$ cat config.mk
export PLATFORM = ihp-sg13g2
export DESIGN_NAME = fifo_wr_arbiter
export DESIGN_NICKNAME = d
export VERILOG_FILES = /design/src/rtl/fifo_arb_pkg.sv /design/src/rtl/fifo_wr_arbiter_rr_pick.sv /design/src/rtl/fifo_wr_arbiter.sv
export SDC_FILE = /design/constraint.sdc
export NUM_CORES = 1
export LEC_CHECK = 0
export ABC_AREA = 1
export BUFFER_PORTS_ARGS = -buffer_cell sg13g2_buf_2
export CAP_MARGIN = 0
export CELL_PAD_IN_SITES_DETAIL_PLACEMENT = 0
export CELL_PAD_IN_SITES_GLOBAL_PLACEMENT = 1
export CORE_UTILIZATION = 35
export DETAILED_ROUTE_END_ITERATION = 6
export PLACE_DENSITY = 0.92
export SKIP_CTS_REPAIR_TIMING = 1
export SYNTH_ARGS = -nofsm -noshare
export SYNTH_HDL_FRONTEND = slang
export SYNTH_SLANG_ARGS = --single-unit
$ cat constraint.sdc
create_clock -name clk -period 3.07 [get_ports clk]
set_clock_uncertainty 0.15 [all_clocks]
set_input_delay 0.1535 -clock clk [delete_from_list [all_inputs] [get_ports clk]]
set_output_delay 0.1535 -clock clk [all_outputs]
set_load 0.03 [all_outputs]
$ cat src/rtl/fifo_arb_pkg.sv
// fifo_arb_pkg: shared types, FIFO defaults and index helper for the FIFO write arbiter.
package fifo_arb_pkg;

    typedef enum logic [0:0] {
        IDLE  = 1'b0,
        BURST = 1'b1
    } arb_state_t;

    localparam int FIFO_DEPTH  = 64;
    localparam int FIFO_DATA_W = 8;

    // Next round-robin start position after idx, wrapping the last requester to 0.
    function automatic int rr_next(input int idx, input int num_req);
        int nxt;
        if (idx >= num_req - 1) begin
            nxt = 0;
        end else begin
            nxt = idx + 1;
        end
        return nxt;
    endfunction

endpackage

$ cat src/rtl/fifo_wr_arbiter_rr_pick.sv
// rr_pick: combinational round-robin priority picker; the first asserted req at or after rr wins.
module rr_pick
    import fifo_arb_pkg::*;
#(
    parameter int NUM_REQ = 4,
    parameter int IDX_W   = 2
) (
    input  logic [NUM_REQ-1:0] req,
    input  logic [IDX_W-1:0]   rr,
    output logic [NUM_REQ-1:0] win_onehot,
    output logic [IDX_W-1:0]   win_idx,
    output logic               found
);

    logic [NUM_REQ-1:0] rot_s;
    logic [IDX_W:0]     off_s;
    logic [IDX_W:0]     sum_s;

    // Rotate the request vector so that position 0 is the current rr slot.
    assign rot_s = NUM_REQ'({req, req} >> rr);

    // Scan downward so the lowest rotated hit is the one left in off_s.
    always_comb begin
        found = 1'b0;
        off_s = '0;
        for (int k = NUM_REQ - 1; k >= 0; k--) begin
            if (rot_s[k]) begin
                found = 1'b1;
                off_s = (IDX_W + 1)'(k);
            end else begin
                off_s = off_s;
            end
        end
        sum_s = {1'b0, rr} + off_s;
        if (sum_s >= (IDX_W + 1)'(NUM_REQ)) begin
            sum_s = sum_s - (IDX_W + 1)'(NUM_REQ);
        end else begin
            sum_s = sum_s;
        end
        win_idx = sum_s[IDX_W-1:0];
        if (found) begin
            win_onehot = {{(NUM_REQ - 1){1'b0}}, 1'b1} << win_idx;
        end else begin
            win_onehot = '0;
        end
    end

endmodule

$ cat src/rtl/fifo_wr_arbiter.sv
// fifo_wr_arbiter: round-robin arbiter sharing the FIFO write port among NUM_REQ producers.
// Define FIFO_ARB_BURST_EN to build the IDLE/BURST lock of up to MAX_BURST beats per grant.
module fifo_wr_arbiter
    import fifo_arb_pkg::*;
#(
    parameter int NUM_REQ   = 4,
    parameter int DATA_W    = FIFO_DATA_W,
    parameter int DEPTH     = FIFO_DEPTH,
    parameter int CNT_W     = 8,
    parameter int MAX_BURST = 4
) (
    input  logic                       clk,
    input  logic                       rst,
    input  logic [NUM_REQ-1:0]         req,
    input  logic [NUM_REQ*DATA_W-1:0]  req_data,
    output logic [NUM_REQ-1:0]         gnt,
    input  logic [CNT_W-1:0]           fifo_counter,
    input  logic                       buf_full,
    output logic                       wr_en,
    output logic [DATA_W-1:0]          buf_in,
    output logic [$clog2(NUM_REQ)-1:0] owner,
    output logic                       busy
);

    localparam int             IDX_W   = $clog2(NUM_REQ);
    localparam logic [CNT_W:0] DEPTH_C = (CNT_W + 1)'(DEPTH);

    if (NUM_REQ < 2 || NUM_REQ > 8 || MAX_BURST < 1 || MAX_BURST > 15) begin : g_param_range
        $error("fifo_wr_arbiter: NUM_REQ or MAX_BURST out of range");
    end

    logic [NUM_REQ-1:0] win_onehot_s;
    logic [IDX_W-1:0]   win_idx_s;
    logic               found_s;
    logic [CNT_W:0]     occ_sum_s;
    logic               space_s;
    logic [NUM_REQ-1:0] gnt_s;
    logic [IDX_W-1:0]   gnt_idx_s;
    logic               gnt_any_s;
    logic [DATA_W-1:0]  gnt_data_s;
    logic [IDX_W-1:0]   rr_r;
    logic [IDX_W-1:0]   owner_r;
    logic               wr_en_r;
    logic [DATA_W-1:0]  buf_in_r;

    rr_pick #(
        .NUM_REQ (NUM_REQ),
        .IDX_W   (IDX_W)
    ) u_rr_pick (
        .req        (req),
        .rr         (rr_r),
        .win_onehot (win_onehot_s),
        .win_idx    (win_idx_s),
        .found      (found_s)
    );

    // The in-flight write is counted so a beat granted now still has a slot when it lands.
    assign occ_sum_s  = {1'b0, fifo_counter} + {{CNT_W{1'b0}}, wr_en_r};
    assign space_s    = !buf_full && (occ_sum_s < DEPTH_C);
    assign gnt_data_s = req_data[int'(gnt_idx_s) * DATA_W +: DATA_W];

    assign gnt    = rst ? '0 : gnt_s;
    assign wr_en  = wr_en_r;
    assign buf_in = buf_in_r;
    assign owner  = owner_r;

    // Write port register: one accepted beat becomes one FIFO write on the next cycle.
    always_ff @(posedge clk or posedge rst) begin
        if (rst) begin
            wr_en_r  <= 1'b0;
            buf_in_r <= '0;
        end else if (gnt_any_s) begin
            wr_en_r  <= 1'b1;
            buf_in_r <= gnt_data_s;
        end else begin
            wr_en_r  <= 1'b0;
            buf_in_r <= buf_in_r;
        end
    end

`ifdef FIFO_ARB_BURST_EN
    localparam int BEAT_W = $clog2(MAX_BURST + 1);

    arb_state_t        state_r;
    arb_state_t        state_s;
    logic [BEAT_W-1:0] beats_r;
    logic [BEAT_W-1:0] beats_s;
    logic [IDX_W-1:0]  rr_s;
    logic [IDX_W-1:0]  owner_s;
    logic              busy_r;

    // Burst FSM: lock a winner until it drops req or reaches MAX_BURST, then release for one cycle.
    always_comb begin
        state_s   = state_r;
        beats_s   = beats_r;
        rr_s      = rr_r;
        owner_s   = owner_r;
        gnt_s     = '0;
        gnt_idx_s = owner_r;
        gnt_any_s = 1'b0;
        case (state_r)
            IDLE: begin
                if (found_s && space_s) begin
                    gnt_s     = win_onehot_s;
                    gnt_idx_s = win_idx_s;
                    gnt_any_s = 1'b1;
                    owner_s   = win_idx_s;
                    beats_s   = BEAT_W'(1);
                    state_s   = BURST;
                end else begin
                    state_s   = IDLE;
                end
            end
            BURST: begin
                if (!req[owner_r] || (beats_r == BEAT_W'(MAX_BURST))) begin
                    rr_s    = IDX_W'(rr_next(int'(owner_r), NUM_REQ));
                    state_s = IDLE;
                end else if (space_s) begin
                    gnt_s[owner_r] = 1'b1;
                    gnt_any_s      = 1'b1;
                    beats_s        = beats_r + BEAT_W'(1);
                end else begin
                    state_s = BURST;
                end
            end
            default: begin
                state_s = IDLE;
            end
        endcase
    end

    // Burst FSM state and bookkeeping registers.
    always_ff @(posedge clk or posedge rst) begin
        if (rst) begin
            state_r <= IDLE;
            beats_r <= '0;
            rr_r    <= '0;
            owner_r <= '0;
            busy_r  <= 1'b0;
        end else begin
            state_r <= state_s;
            beats_r <= beats_s;
            rr_r    <= rr_s;
            owner_r <= owner_s;
            busy_r  <= (state_s == BURST);
        end
    end

    assign busy = busy_r;
`else
    // Single-beat mode: every cycle with space grants the round-robin winner.
    always_comb begin
        gnt_s     = '0;
        gnt_idx_s = win_idx_s;
        gnt_any_s = 1'b0;
        if (space_s && found_s) begin
            gnt_s     = win_onehot_s;
            gnt_any_s = 1'b1;
        end else begin
            gnt_s     = '0;
            gnt_any_s = 1'b0;
        end
    end

    // Pointer moves past each winner on the same edge, so different requesters alternate with no bubble.
    always_ff @(posedge clk or posedge rst) begin
        if (rst) begin
            rr_r    <= '0;
            owner_r <= '0;
        end else if (gnt_any_s) begin
            rr_r    <= IDX_W'(rr_next(int'(gnt_idx_s), NUM_REQ));
            owner_r <= gnt_idx_s;
        end else begin
            rr_r    <= rr_r;
            owner_r <= owner_r;
        end
    end

    assign busy = 1'b0;
`endif

endmodule
$ cat ihp-sg13g2_excerpts/config.mk
# Excerpt of ihp-sg13g2/config.mk
# The design's config.mk overrides what is set with ?=.
export DONT_USE_CELLS += \
sg13g2_lgcp_1 \
sg13g2_sighold \
sg13g2_slgcp_1 \
sg13g2_dfrbp_2
export IO_PLACER_V ?= Metal2
export IO_PLACER_H ?= Metal3
export MIN_ROUTING_LAYER    ?= Metal2
export MAX_ROUTING_LAYER    ?= Metal5
$ cat ihp-sg13g2_excerpts/tech.lef
# Excerpt of ihp-sg13g2/lef/sg13g2_tech.lef
LAYER Metal1
  TYPE ROUTING ;
  DIRECTION HORIZONTAL ;
  PITCH 0.42 ;
  WIDTH 0.16 ;
END Metal1
LAYER Metal2
  TYPE ROUTING ;
  DIRECTION VERTICAL ;
  PITCH 0.48 ;
  WIDTH 0.20 ;
END Metal2
LAYER Metal3
  TYPE ROUTING ;
  DIRECTION HORIZONTAL ;
  PITCH 0.42 ;
  WIDTH 0.20 ;
END Metal3
LAYER Metal4
  TYPE ROUTING ;
  DIRECTION VERTICAL ;
  PITCH 0.48 ;
  WIDTH 0.20 ;
END Metal4
LAYER Metal5
  TYPE ROUTING ;
  DIRECTION HORIZONTAL ;
  PITCH 0.42 ;
  WIDTH 0.20 ;
END Metal5
# Excerpt of ihp-sg13g2/lef/sg13g2_stdcell.lef
SITE CoreSite
  CLASS CORE ;
  SIZE 0.48 BY 3.78 ;
END CoreSite
$ cat ihp-sg13g2_excerpts/setRC.tcl
# Excerpt of ihp-sg13g2/setRC.tcl
# kohm/um and pF/um, for estimates until the routed wires are extracted.
set_layer_rc -layer Metal2 -resistance 2.53519E-03 -capacitance 1.69121E-04
set_layer_rc -layer Metal3 -resistance 1.54329E-03 -capacitance 1.82832E-04
set_layer_rc -layer Metal4 -resistance 6.31424E-04 -capacitance 1.66454E-04
set_layer_rc -layer Metal5 -resistance 6.84051E-04 -capacitance 8.57431E-05
set_wire_rc -signal -resistance 2.07259E-03 -capacitance 1.73072E-04
set_wire_rc -clock -resistance 2.48603E-03 -capacitance 1.44812E-04
$ cat ihp-sg13g2_excerpts/cells.lib
/* Excerpt of the cell library that the flow read, with its values unchanged. Cells: for some kinds
   of gate, the type with the most total area after synthesis (run 1). It also covers part of the
   worst setup path after synthesis (run 1). Delay tables are given for some arcs of that path. The
   other tables are samples, cut to their first index points. Other cells, attributes and tables are
   omitted. */
/* ihp-sg13g2/lib/sg13g2_stdcell_typ_1p20V_25C.lib */
library (sg13g2_stdcell_typ_1p20V_25C) {
  delay_model : table_lookup;
  capacitive_load_unit (1,pf);
  leakage_power_unit : "1pW";
  time_unit : "1ns";
  voltage_unit : "1V";
  nom_temperature : 25;
  nom_voltage : 1.2;
  operating_conditions (sg13g2_stdcell_typ_1p20V_25C) {
    process : 1;
    temperature : 25;
    voltage : 1.2;
  }
  lu_table_template (TIMING_DELAY_7x7ds1) {
    variable_1 : input_net_transition;
    variable_2 : total_output_net_capacitance;
  }
  power_lut_template (passive_POWER_7x1ds1) {
    variable_1 : input_transition_time;
  }
  cell (sg13g2_a21oi_1) {
    area : 9.072;
    cell_leakage_power : 114.477;
    pin (Y) {
      direction : "output";
      function : "!((A1*A2)+B1)";
      max_capacitance : 0.3;
    }
    pin (A1) {
      direction : "input";
      capacitance : 0.00301392;
      rise_capacitance : 0.00298592;
      fall_capacitance : 0.00304192;
    }
    pin (A2) {
      direction : "input";
      capacitance : 0.00304949;
      rise_capacitance : 0.00309582;
      fall_capacitance : 0.00300316;
    }
    pin (B1) {
      direction : "input";
      capacitance : 0.00287829;
      rise_capacitance : 0.0029488;
      fall_capacitance : 0.00280779;
    }
  }
  cell (sg13g2_dfrbpq_1) {
    area : 48.9888;
    cell_leakage_power : 510.516;
    pin (Q) {
      direction : "output";
      function : "IQ";
      max_capacitance : 0.3;
      timing () {
        related_pin : "CLK";
        timing_sense : non_unate;
        timing_type : rising_edge;
        cell_rise (TIMING_DELAY_7x7ds1) {
          index_1 ("0.0186, 0.0966, 0.174, 0.3294, 0.6408, 1.263, 2.5074");
          index_2 ("0.001, 0.0234, 0.039, 0.0648, 0.108, 0.18, 0.3");
          values ( \
            "0.156312, 0.221556, 0.264872, 0.336742, 0.456284, 0.655461, 0.98727", \
            "0.193883, 0.259702, 0.303134, 0.374646, 0.494267, 0.693571, 1.02603", \
            "0.219552, 0.28525, 0.328671, 0.400172, 0.519756, 0.718981, 1.05283", \
            "0.258003, 0.323679, 0.367198, 0.438686, 0.558207, 0.75734, 1.0894", \
            "0.313349, 0.378983, 0.422406, 0.494019, 0.613563, 0.812697, 1.14462", \
            "0.389671, 0.455303, 0.498808, 0.570266, 0.689911, 0.889149, 1.22102", \
            "0.492522, 0.55849, 0.601935, 0.673454, 0.793027, 0.992345, 1.32417" \
          );
        }
      }
    }
    pin (CLK) {
      direction : "input";
      capacitance : 0.00276968;
      rise_capacitance : 0.00296935;
      fall_capacitance : 0.00253673;
      internal_power () {
        rise_power (passive_POWER_7x1ds1) {
          index_1 ("0.0186, 0.0966, 0.174");
          values ( \
            "0.0110468, 0.0106605, 0.0106869" \
          );
        }
      }
    }
    pin (D) {
      direction : "input";
      capacitance : 0.00141962;
      rise_capacitance : 0.00140953;
      fall_capacitance : 0.00142972;
    }
    pin (RESET_B) {
      direction : "input";
      capacitance : 0.00508666;
      rise_capacitance : 0.00509659;
      fall_capacitance : 0.00507838;
    }
    ff (IQ,IQN) {
      clear : "RESET_B'";
      clocked_on : "CLK";
      next_state : "D";
    }
  }
  cell (sg13g2_inv_1) {
    area : 5.4432;
    pin (Y) {
      direction : "output";
      function : "!(A)";
      max_capacitance : 0.3;
      timing () {
        related_pin : "A";
        timing_sense : negative_unate;
        timing_type : combinational;
        cell_fall (TIMING_DELAY_7x7ds1) {
          index_1 ("0.0186, 0.0966, 0.174, 0.3294, 0.6408, 1.263, 2.5074");
          index_2 ("0.001, 0.0234, 0.039, 0.0648, 0.108, 0.18, 0.3");
          values ( \
            "0.0198838, 0.0721482, 0.106608, 0.163526, 0.258838, 0.417664, 0.68239", \
            "0.0396842, 0.11785, 0.155482, 0.21366, 0.309006, 0.467732, 0.732414", \
            "0.0504068, 0.151895, 0.196172, 0.259858, 0.357974, 0.517016, 0.781368", \
            "0.0639681, 0.20284, 0.259958, 0.33725, 0.447722, 0.613551, 0.87889", \
            "0.0825663, 0.278092, 0.355484, 0.457674, 0.59548, 0.788178, 1.07181", \
            "0.10692, 0.382434, 0.493138, 0.633677, 0.820791, 1.06594, 1.40599", \
            "0.138582, 0.518518, 0.678865, 0.883179, 1.1421, 1.4823, 1.92415" \
          );
        }
      }
    }
    pin (A) {
      direction : "input";
      capacitance : 0.00286745;
      rise_capacitance : 0.0029192;
      fall_capacitance : 0.00281571;
    }
  }
  cell (sg13g2_nand2_1) {
    area : 7.2576;
    cell_leakage_power : 81.2456;
    pin (Y) {
      direction : "output";
      function : "!(A*B)";
      max_capacitance : 0.3;
    }
    pin (A) {
      direction : "input";
      capacitance : 0.00288593;
      rise_capacitance : 0.00292764;
      fall_capacitance : 0.00284422;
    }
    pin (B) {
      direction : "input";
      capacitance : 0.00297812;
      rise_capacitance : 0.00309603;
      fall_capacitance : 0.0028602;
    }
  }
  cell (sg13g2_nand2_2) {
    area : 10.8864;
    pin (Y) {
      direction : "output";
      function : "!(A*B)";
      max_capacitance : 0.6;
      timing () {
        related_pin : "A";
        timing_sense : negative_unate;
        timing_type : combinational;
        cell_rise (TIMING_DELAY_7x7ds1) {
          index_1 ("0.0186, 0.0966, 0.174, 0.3294, 0.6408, 1.263, 2.5074");
          index_2 ("0.001, 0.0468, 0.078, 0.1296, 0.216, 0.36, 0.6");
          values ( \
            "0.0204448, 0.0866931, 0.130066, 0.201709, 0.321519, 0.521535, 0.854174", \
            "0.0389719, 0.129352, 0.17423, 0.246253, 0.366263, 0.566894, 0.898911", \
            "0.0479238, 0.162963, 0.213153, 0.287989, 0.408361, 0.608127, 0.94122", \
            "0.0586559, 0.215349, 0.278572, 0.365618, 0.493871, 0.696396, 1.0294", \
            "0.0700427, 0.290943, 0.376267, 0.490198, 0.644725, 0.866484, 1.20814", \
            "0.0791267, 0.387389, 0.510154, 0.665455, 0.870482, 1.14542, 1.53377", \
            "0.0791996, 0.503868, 0.678895, 0.90381, 1.19155, 1.56492, 2.05927" \
          );
        }
      }
    }
    pin (A) {
      direction : "input";
      capacitance : 0.00559162;
      rise_capacitance : 0.00568422;
      fall_capacitance : 0.00549903;
    }
    pin (B) {
      direction : "input";
      capacitance : 0.00571313;
      rise_capacitance : 0.00595231;
      fall_capacitance : 0.00547395;
    }
  }
  cell (sg13g2_nor2b_2) {
    area : 12.7008;
    cell_leakage_power : 219.031;
    pin (Y) {
      direction : "output";
      function : "!(A+!B_N)";
      max_capacitance : 0.6;
    }
    pin (A) {
      direction : "input";
      capacitance : 0.00567165;
      rise_capacitance : 0.00582798;
      fall_capacitance : 0.00551533;
    }
    pin (B_N) {
      direction : "input";
      capacitance : 0.00268047;
      rise_capacitance : 0.00272502;
      fall_capacitance : 0.00263592;
    }
  }
}
Word-level counts from Yosys, hierarchy flattened
Index checks and enable logic that the tools add are counted.
{"block": "op_classes", "n_reduce_logical": 3, "shifts": 3, "muxes": 15, "magnitude_cmp": 3, "addsub": 4}
{"cell": "indexed part select 32 x 6 -> 8 bit", "count": 1}
{"cell": "two-way mux 2 bit", "count": 6}
{"cell": "two-way mux 4 bit", "count": 3}
{"cell": "adder 8 x 1 -> 9 bit", "count": 1}
{"cell": "less-than comparator 9 x 7 -> 1 bit, second input constant", "count": 1}
{"cell": "right shift 8 x 2 -> 4 bit", "count": 1}
{"cell": "two-way mux 1 bit", "count": 6}
{"cell": "<< shifter 1 x 2 -> 4 bit, first input constant", "count": 1}
{"cell": "adder 2 x 2 -> 3 bit", "count": 1}
{"cell": "greater-or-equal comparator 3 bit, second input constant", "count": 1}
{"cell": "adder 2 x 1 -> 2 bit, second input constant", "count": 1}
{"cell": "greater-or-equal comparator 2 bit, second input constant", "count": 1}
{"cell": "logical AND 1 bit", "count": 2}
{"cell": "subtractor 2 x 1 -> 2 bit, second input constant", "count": 1}
{"cell": "logical NOT 1 bit", "count": 1}
{"block": "totals", "out_inout_bits": 16, "register_bits": 13, "input_bits": 47}

Depth between registers and ports, before layout
Gate-level depths: netlist (run 1).
{"block": "logic_depth", "word_depth": 12, "depth_mapped": 17, "mapped_depth_nobuf": 16}

Modules after synthesis
Synthesis (run 1) repeated with hierarchy kept, for this count alone.
{"block": "hier_totals", "hier_cells": 214, "area_unflattened_um2": 2418.6}
{"mod": "fifo_wr_arbiter", "cells_per_inst": 152, "area_each_um2": 1867.0, "instances": 1}
{"mod": "rr_pick", "cells_per_inst": 62, "area_each_um2": 551.6, "instances": 1}

Worst setup path before layout (run 1)
Ideal clock, no wire load.
{"block": "synth_timing", "path_kind": "register to output", "from": "reg rr_r[0]", "to": "out gnt[0]", "required_ns": 2.766, "setup_slack_ns": 1.460, "stages_incl_launch_ff": 14, "t_arrival_ns": 1.307, "path_buffers": 1, "path_cell_list": "dfrbpq_1 > inv_4 > nand2_2 > nand2_2 > nand2_1 > nand2_2 > inv_1 > nand2_2 > nand2_1 > nand2_2 > nand2_2 > buf_4 > inv_1 > nor3_1"}
{"block": "synth_via", "elab_chain_cells": 12, "word_cells_on_any_way": 18}
{"item": "from (decl)", "line": "fifo_wr_arbiter.sv:41", "text": "logic [IDX_W-1:0] rr_r;"}
{"item": "from (signal assigned)", "line": "fifo_wr_arbiter.sv:171", "text": "rr_r <= IDX_W'(rr_next(int'(gnt_idx_s), NUM_REQ));"}
{"item": "from (signal assigned)", "line": "fifo_wr_arbiter.sv:174", "text": "rr_r <= rr_r;"}
{"item": "right shift 8 x 2 -> 4 bit", "line": "fifo_wr_arbiter_rr_pick.sv:20", "text": "assign rot_s = NUM_REQ'({req, req} >> rr);"}
{"item": "two-way mux 2 bit (4 in a row)", "line": "fifo_wr_arbiter_rr_pick.sv:27", "text": "if (rot_s[k]) begin"}
{"item": "adder 2 x 2 -> 3 bit", "line": "fifo_wr_arbiter_rr_pick.sv:34", "text": "sum_s = {1'b0, rr} + off_s;"}
{"item": "greater-or-equal comparator 3 bit / subtractor 2 x 1 -> 2 bit (equally long branches)", "line": "fifo_wr_arbiter_rr_pick.sv:35, fifo_wr_arbiter_rr_pick.sv:36"}
{"item": "two-way mux 2 bit", "line": "fifo_wr_arbiter_rr_pick.sv:35", "text": "if (sum_s >= (IDX_W + 1)'(NUM_REQ)) begin"}
{"item": "<< shifter 1 x 2 -> 4 bit", "line": "fifo_wr_arbiter_rr_pick.sv:42", "text": "win_onehot = {{(NUM_REQ - 1){1'b0}}, 1'b1} << win_idx;"}
{"item": "two-way mux 4 bit", "line": "fifo_wr_arbiter_rr_pick.sv:41", "text": "if (found) begin"}
{"item": "two-way mux 4 bit (*)", "line": "fifo_wr_arbiter.sv:156", "text": "if (space_s && found_s) begin"}
{"item": "two-way mux 4 bit (*)", "line": "fifo_wr_arbiter.sv:62", "text": "assign gnt = rst ? '0 : gnt_s;"}
{"item": "to (decl)", "line": "fifo_wr_arbiter.sv:16", "text": "output logic [NUM_REQ-1:0] gnt,"}
Every way passes the cells marked *; elsewhere a longest branch is shown, timed or not.

Worst setup path after layout (run 1)
{"block": "layout_timing", "from": "reg rr_r[1]", "to": "out gnt[3]"}
The elaborated chain is that of the path after synthesis.

The excerpt's cells in the synthesized netlist (run 1)
{"cell": "dfrbpq_1", "count": 13, "area_um2": 636.9}
{"cell": "nand2_1", "count": 55, "area_um2": 399.2}
{"cell": "nand2_2", "count": 16, "area_um2": 174.2}
{"cell": "nor2b_2", "count": 7, "area_um2": 88.9}
{"cell": "a21oi_1", "count": 8, "area_um2": 72.6}
{"cell": "inv_1", "count": 10, "area_um2": 54.4}
{"cell": "types not in the excerpt (19)", "count": 75, "area_um2": 760.2}
{"cell": "total", "count": 184, "area_um2": 2186.3}

Cell delays on the worst setup path before layout (run 1)
Ideal clock, no wire load.
{"block": "synth_launch", "path_kind": "register to output", "launch_clock_arrival_ns": 0.0000}
{"cell": "dfrbpq_1", "arc": "CLK -> Q", "edges": "rise -> rise", "input_transition_ns": 0.0000, "fanout": 7, "load_pF": 0.0290, "arc_delay_ns": 0.2279, "t_out_ns": 0.2279}
{"cell": "inv_4", "arc": "A -> Y", "edges": "rise -> fall", "input_transition_ns": 0.1254, "fanout": 5, "load_pF": 0.0275, "arc_delay_ns": 0.0622, "t_out_ns": 0.2901}
{"cell": "nand2_2", "arc": "A -> Y", "edges": "fall -> rise", "input_transition_ns": 0.0445, "fanout": 2, "load_pF": 0.0086, "arc_delay_ns": 0.0389, "t_out_ns": 0.3290}
{"cell": "nand2_2", "arc": "A -> Y", "edges": "rise -> fall", "input_transition_ns": 0.0323, "fanout": 2, "load_pF": 0.0057, "arc_delay_ns": 0.0421, "t_out_ns": 0.3711}
{"cell": "nand2_1", "arc": "A -> Y", "edges": "fall -> rise", "input_transition_ns": 0.0335, "fanout": 1, "load_pF": 0.0060, "arc_delay_ns": 0.0418, "t_out_ns": 0.4129}
{"cell": "nand2_2", "arc": "B -> Y", "edges": "rise -> fall", "input_transition_ns": 0.0370, "fanout": 2, "load_pF": 0.0087, "arc_delay_ns": 0.0563, "t_out_ns": 0.4693}
{"cell": "inv_1", "arc": "A -> Y", "edges": "fall -> rise", "input_transition_ns": 0.0413, "fanout": 1, "load_pF": 0.0060, "arc_delay_ns": 0.0419, "t_out_ns": 0.5112}
{"cell": "nand2_2", "arc": "B -> Y", "edges": "rise -> fall", "input_transition_ns": 0.0365, "fanout": 2, "load_pF": 0.0057, "arc_delay_ns": 0.0495, "t_out_ns": 0.5607}
{"cell": "nand2_1", "arc": "A -> Y", "edges": "fall -> rise", "input_transition_ns": 0.0323, "fanout": 1, "load_pF": 0.0057, "arc_delay_ns": 0.0406, "t_out_ns": 0.6013}
{"cell": "nand2_2", "arc": "A -> Y", "edges": "rise -> fall", "input_transition_ns": 0.0384, "fanout": 9, "load_pF": 0.0282, "arc_delay_ns": 0.0961, "t_out_ns": 0.6974}
{"cell": "nand2_2", "arc": "A -> Y", "edges": "fall -> rise", "input_transition_ns": 0.0957, "fanout": 6, "load_pF": 0.0271, "arc_delay_ns": 0.0901, "t_out_ns": 0.7875}
{"cell": "buf_4", "arc": "A -> X", "edges": "rise -> rise", "input_transition_ns": 0.0815, "fanout": 10, "load_pF": 0.0306, "arc_delay_ns": 0.1290, "t_out_ns": 0.9165}
{"cell": "inv_1", "arc": "A -> Y", "edges": "rise -> fall", "input_transition_ns": 0.0493, "fanout": 3, "load_pF": 0.0089, "arc_delay_ns": 0.0498, "t_out_ns": 0.9663}
{"cell": "nor3_1", "arc": "A -> Y", "edges": "fall -> rise", "input_transition_ns": 0.0390, "fanout": 1, "load_pF": 0.0300, "arc_delay_ns": 0.3406, "t_out_ns": 1.3069}
{"block": "synth_capture", "t_arrival_ns": 1.3069, "required_ns": 2.7665, "setup_slack_ns": 1.4596}

==> flow_summary_export.csv, run 1 <==
group,metric,value,unit
clock_network,clockBufferDepth,2,
floorplan,io_pins,63,
routing,vias_per_cell,5.00,
floorplan,n_tap_cell,0,
sta,finalCriticalPeriod,1940,ps
place,placed_area,2670,sq um
routing,antenna_left,0,
place,gp_congestion,0.529,
clock_network,numCtsBuffers,3,
global_routing,metal2_usage,0.137,
global_routing,busiest_layer,"Metal2",
logic_synthesis,synth-seq-area-share,0.291,
global_routing,grt_start_max_net_pins,9,
clock_network,clkTransAtPathRegs,50,ps
routing,wl,5040,um
worst_setup_path,worstSetupPathType,"reg -> out",
routing,first_iter_violations,87,
clock_network,insertion_delay,180,ps
sta,period_share,0.632,
logic_synthesis,netlist_area,2190,sq um
sta,finalSetupTns,0,ps
job,cap_violations,0,
global_routing,antenna_found_initial,0,
sta,drv_slew,0,
clock_network,cts_root_buf,"buf_4",
floorplan,dieArea,13000,sq um
final_layout,fill_cells,395,
clock_network,cts_sinks,13,
logic_synthesis,syn_nets,231,
floorplan,initial_core_util,0.367,
routing,post-route-drc-count,0,
floorplan,die_w,114,um
place,dpl_worst_slack,1290,ps
power_and_ir_drop,power_switching,0.000519,W
worst_setup_path,cp_top_family,"simple AND/OR/NAND/NOR gates",
floorplan,fp-row-count,20,
power_and_ir_drop,power_frac_seq,0.313,
global_routing,grt_use_metal4,0,
sta,final.setup.worst_slack,1130,ps
place,port_buffers,61,
final_layout,multi_input_area,1300,sq um
worst_setup_path,crit_top_cell,"nand2_1",
global_routing,grt_pass1_vias,1349,
sta,max_slew_margin,0.904,
worst_setup_path,crit_required,2770,ps
power_and_ir_drop,p_per_area,433,nW/um^2
power_and_ir_drop,vdd_drop_max,5.03,mV
final_layout,final_cell_mix,"61 x buf_2, 55 x nand2_1, 24 x nand3_1, 16 x nand2_2, 13 x dfrbpq_1",
logic_synthesis,syn_inst,184,
power_and_ir_drop,pwr-share-clk,0.062,
worst_setup_path,critPathSlowestCell,"dfrbpq_1",
sta,max_freq,0.515,GHz
worst_setup_path,crit_arrival,1640,ps
status,status,"finished clean",
routing,via_count,1261,
global_routing,grt_pass1_wl,7920,um
final_layout,final_common_cell,"buf_2",
clock_network,cts_tree,"built",
floorplan,core,5950,sq um
power_and_ir_drop,intPower,0.000661,W
place,hpwl,4360,um
logic_synthesis,ys_types,25,
final_layout,drive_above_1_share,0.369,
worst_hold_path,hp-class,"in -> reg",
routing,first_pass_iters,4,
final_layout,antenna_cells,0,
global_routing,gr-usage-all-layers,0.0538,
power_and_ir_drop,p_leak,211,nW
global_routing,grt-ovfl-total,0,
sta,rsz0062_at_grt,"no",
logic_synthesis,ys_seq_elements,13,
global_routing,metal3_usage,0.0848,
worst_setup_path,slowest_delay,330,ps
sta,drv_fanout,0,
sta,hold_viol,0,
power_and_ir_drop,swShare,0.440,
worst_setup_path,startpoint_type,"flip-flop",
routing,routedWlPerCell,20.0,um
sta,tightestPinTransition,241,ps
worst_setup_path,end_kind,"primary output",
worst_setup_path,critPathBufInv,4,
final_layout,fin_area,2720,sq um
final_layout,syn2layout_area_growth,24.6,%
worst_setup_path,cp_max_fo,8,
logic_synthesis,yosys_warnings,1,
power_and_ir_drop,p_comb_frac,0.626,
final_layout,fin_nets,300,
floorplan,die_y,114,um
clock_network,htreeDepth,1,
worst_setup_path,worstPathCellList,"inv_8 -> nand3_1 -> nand2_1 -> nand2_1 -> nand2b_1 -> nand2_1 -> buf_1 -> nor2_1 -> inv_1 -> nor3_1 -> buf_2",
final_layout,seqCellArea,637,sq um
sta,setup_violations,0,
logic_synthesis,avgSynthCellArea,11.9,sq um
[per-stage QoR]
stage	power [W]	util	hold slack (ps)	cells
floorplan	0.00101	-	190	184
global placement	0.00111	0.449	131	248
detailed placement	0.00111	0.449	143	248
CTS	0.00119	0.458	80.8	252
global route	0.00129	0.458	114	252
finish	0.00118	0.458	83.6	252
[power groups by stage]
stage	logic [W]	registers, W	clock network [W]
6_report	0.000738	0.000369	0.0000727
3_5_place_dp	0.000741	0.000372	0
3_3_place_gp	0.000735	0.000371	0
4_1_cts	0.000743	0.000371	0.0000757
2_1_floorplan	0.000590	0.000418	0
5_1_grt	0.000826	0.000380	0.0000813
[path summary, 6_finish.rpt]
kind,cells past startpoint,slack (ps),startpoint,endpoint
max,11,1130,rr_r[1],gnt[3]
min,5,80,req_data[18],buf_in[2]
max reg2reg,15,1260,rr_r[0],buf_in[2]
min reg2reg,2,150,owner[0],owner[0]
max in group asynchronous,3,2350,rst,buf_in[3]
min in group asynchronous,2,140,rst,rr_r[1]
[area by class of cell]
cell class | instances | area share
multi-input cells | 148 | 0.476
flip-flops and latches | 13 | 0.234
repair buffers | 72 | 0.233
inverters | 14 | 0.0373
clock buffers | 3 | 0.0160
tie cells | 1 | 0.00266
clock inverters | 1 | 0.00200
[synth_stat cells]
library cell / n / share of area
nand2b_1: 9 / 0.037
nand3_1: 24 / 0.10
nand2_1: 55 / 0.18
inv_4: 2 / 0.010
a21oi_1: 8 / 0.033
buf_8: 2 / 0.022
buf_16: 1 / 0.021
nand4_1: 1 / 0.0050
nor3_1: 6 / 0.025
inv_8: 1 / 0.0083
inv_1: 10 / 0.025
tielo: 1 / 0.0033
inv_2: 1 / 0.0033
buf_2: 1 / 0.0041
nor2_1: 8 / 0.027
nor2b_2: 7 / 0.041
a22oi_1: 1 / 0.0050
nor2_2: 2 / 0.010
nor4_1: 1 / 0.0050
nand2_2: 16 / 0.080
buf_4: 2 / 0.013
buf_1: 2 / 0.0066
dfrbpq_1: 13 / 0.29
a21o_1: 1 / 0.0058
nor2b_1: 9 / 0.037
[per-layer routing]
| layer | vias to the layer above | routed length [um] |
|---|---|---|
| Metal5 | - | 0 |
| Metal4 | 0 | 57 |
| Metal3 | 8 | 2340 |
| Metal2 | 531 | 2640 |
| Metal1 | 722 | - |
[registers in the layout, indices dropped and copies added (netlist names)]
signal  cells
wr_en       1
owner       2
rr_r        2
buf_in      8
[worst register-to-register path: cells and delay by family, from the launching register on]
family                 cells  stage delay [ps]
buffers and inverters      2              310
DFF                        1              280
and+or+nand+nor           13              970
[kinds of logic (layout without fill, tap and decap cells)]
| logic type | Yosys count | count (layout) | share of synthesized area |
|---|---|---|---|
| compound gates | 10 | 10 | 0.0440 |
| flops | 13 | 13 | 0.291 |
| other cells | 1 | 1 | 0.00332 |
| buf+inv | 22 | 90 | 0.113 |
| simple gates | 138 | 138 | 0.549 |
Power figures use the tool's default switching activity.
==> run 2, diff against run 1 <==
clock period = 1.8 ns   (was 3.07 ns; I/O delays follow)
==> run 2 against run 1 <==
Compared with the run above:
- cell area is 2.1% higher
- sequential power is 70% higher
- first-iteration DRC count is 23% lower
- register-to-register slack worse by 1100 ps
- critical path depth is 1 higher
- sequential share of layout area is 0.36 points lower
- cell count is 1.6% higher
- non-clock buffer count is 4 higher
- critical path type unchanged
- power is 77% higher
- setup slack worse by 990 ps
- combinational power is 79% higher
==> flow_summary_export.csv, run 2 (synthesized netlist as in run 1, its figures left out) <==
group,metric,value,unit
global_routing,antenna_found_initial,0,
global_routing,gr-usage-all-layers,0.0555,
worst_setup_path,crit_required,1560,ps
final_layout,final_cells,256,
sta,setup_violations,0,
routing,post-route-drc-count,0,
place,port_buffers,61,
sta,tightestPinTransition,210,ps
sta,finalSetupTns,0,ps
floorplan,core,5950,sq um
sta,drv_fanout,0,
clock_network,insertion_delay,180,ps
power_and_ir_drop,p_leak,214,nW
worst_setup_path,crit_arrival,1420,ps
sta,max_slew_margin,0.916,
global_routing,grt-ovfl-total,0,
worst_setup_path,startpoint_type,"flip-flop",
final_layout,antenna_cells,0,
sta,period_share,0.920,
routing,antenna_left,0,
clock_network,htreeDepth,1,
power_and_ir_drop,p_per_area,749,nW/um^2
floorplan,die_w,114,um
clock_network,clockBufferDepth,2,
floorplan,die_y,114,um
power_and_ir_drop,finalPower,0.00208,W
final_layout,largest_register_ffs,8,
job,cap_violations,0,
place,placed_cells,250,
final_layout,fin_util,0.467,
worst_setup_path,worstSetupPathType,"reg -> out",
place,hpwl,4440,um
clock_network,cts_sinks,13,
clock_network,cts_root_buf,"buf_4",
routing,vias_per_cell,5.05,
place,gp_congestion,0.534,
routing,routedWlPerCell,20.2,um
worst_setup_path,end_kind,"primary output",
sta,max_freq,0.604,GHz
clock_network,clkTransAtPathRegs,50,ps
floorplan,initial_core_util,0.367,
power_and_ir_drop,vdd_drop_max,5.49,mV
routing,wl,5170,um
sta,holdWs,24.2,ps
status,status,"finished clean",
floorplan,io_pins,63,
global_routing,grt_pass1_vias,1380,
sta,finalCriticalPeriod,1660,ps
final_layout,final_cell_mix,"62 x buf_2, 55 x nand2_1, 24 x nand3_1, 16 x nand2_2, 12 x buf_1",
final_layout,final_common_cell,"buf_2",
clock_network,numCtsBuffers,3,
routing,first_iter_violations,67,
global_routing,grt_pass1_wl,7990,um
final_layout,fin_nets,304,
global_routing,grt_start_max_net_pins,9,
routing,via_count,1293,
sta,rsz0062_at_grt,"no",
worst_hold_path,hp-class,"in -> reg",
sta,drv_slew,0,
clock_network,cts_tree,"built",
floorplan,fp-row-count,20,
floorplan,dieArea,13000,sq um
final_layout,syn2layout_area_growth,27.2,%
routing,first_pass_iters,4,
sta,hold_viol,0,
worst_setup_path,cp_max_fo,7,
final_layout,drive_above_1_share,0.383,
floorplan,n_tap_cell,0,
## run 2: changes by cell type in the layout (fill, tap and decap cells not counted), sizes merged
cell  delta
buf      +4
## run 2: worst paths after layout
kind                                    from         to  slack (ps)  cells past startpoint
worst max-delay path                 rr_r[0]     gnt[3]         140                     12
worst min-delay path            req_data[18]  buf_in[2]          20                      5
worst max register to register       rr_r[0]  buf_in[7]         190                     15
worst min register to register      owner[0]   owner[0]         150                      2
max in group asynchronous                rst  buf_in[6]        1120                      3
min in group asynchronous                rst    rr_r[1]         100                      2
## run 2: final cells by class
type                       instances  area [sq um]
fill                             378          3170
multi-input combinational        148          1300
timing repair buffer              76           688
sequential                        13           640
inverter                          14           102
clock buffer                       3          43.5
tie                                1          7.26
clock inverter                     1          5.44
## run 2: where the power goes
| group | switching [W] | internal [W] |
|---|---|---|
| clock network | 0.0000658 | 0.0000633 |
| registers | 0.0000618 | 0.000567 |
| logic | 0.000768 | 0.000557 |
| total | 0.000896 | 0.00119 |
## run 2: metal layers
layer / part of all wire / wire length [um] / track usage / vias to the layer above
Metal4: 0.011 / 57 / 0 / 2
Metal2: 0.53 / 2710 / 0.128 / 543
Metal1: - / - / - / 732
Metal5: 0.0021 / 11 / 0 / -
Metal3: 0.46 / 2380 / 0.0969 / 16
## run 2: critical path, cell delays in order, from the launching register on
cell	delay, ps
dfrbpq_2	240
inv_4	60
nand2_2	40
nand2_2	50
nand2_1	50
nand2_2	60
nor2_2	110
nand2_2	70
nand2_1	50
nand2_2	60
buf_1	130
nor3_1	160
buf_2	160
## run 2: metrics by stage
| stage | setup slack (ps) | instance area (sq um) |
|---|---|---|
| 2_1_floorplan | 253 | 2190 |
| 3_3_place_gp | 162 | 2710 |
| 5_1_grt | 8.05 | 2780 |
| 3_5_place_dp | 129 | 2710 |
| 6_report | 143 | 2780 |
| 4_1_cts | 20.7 | 2760 |
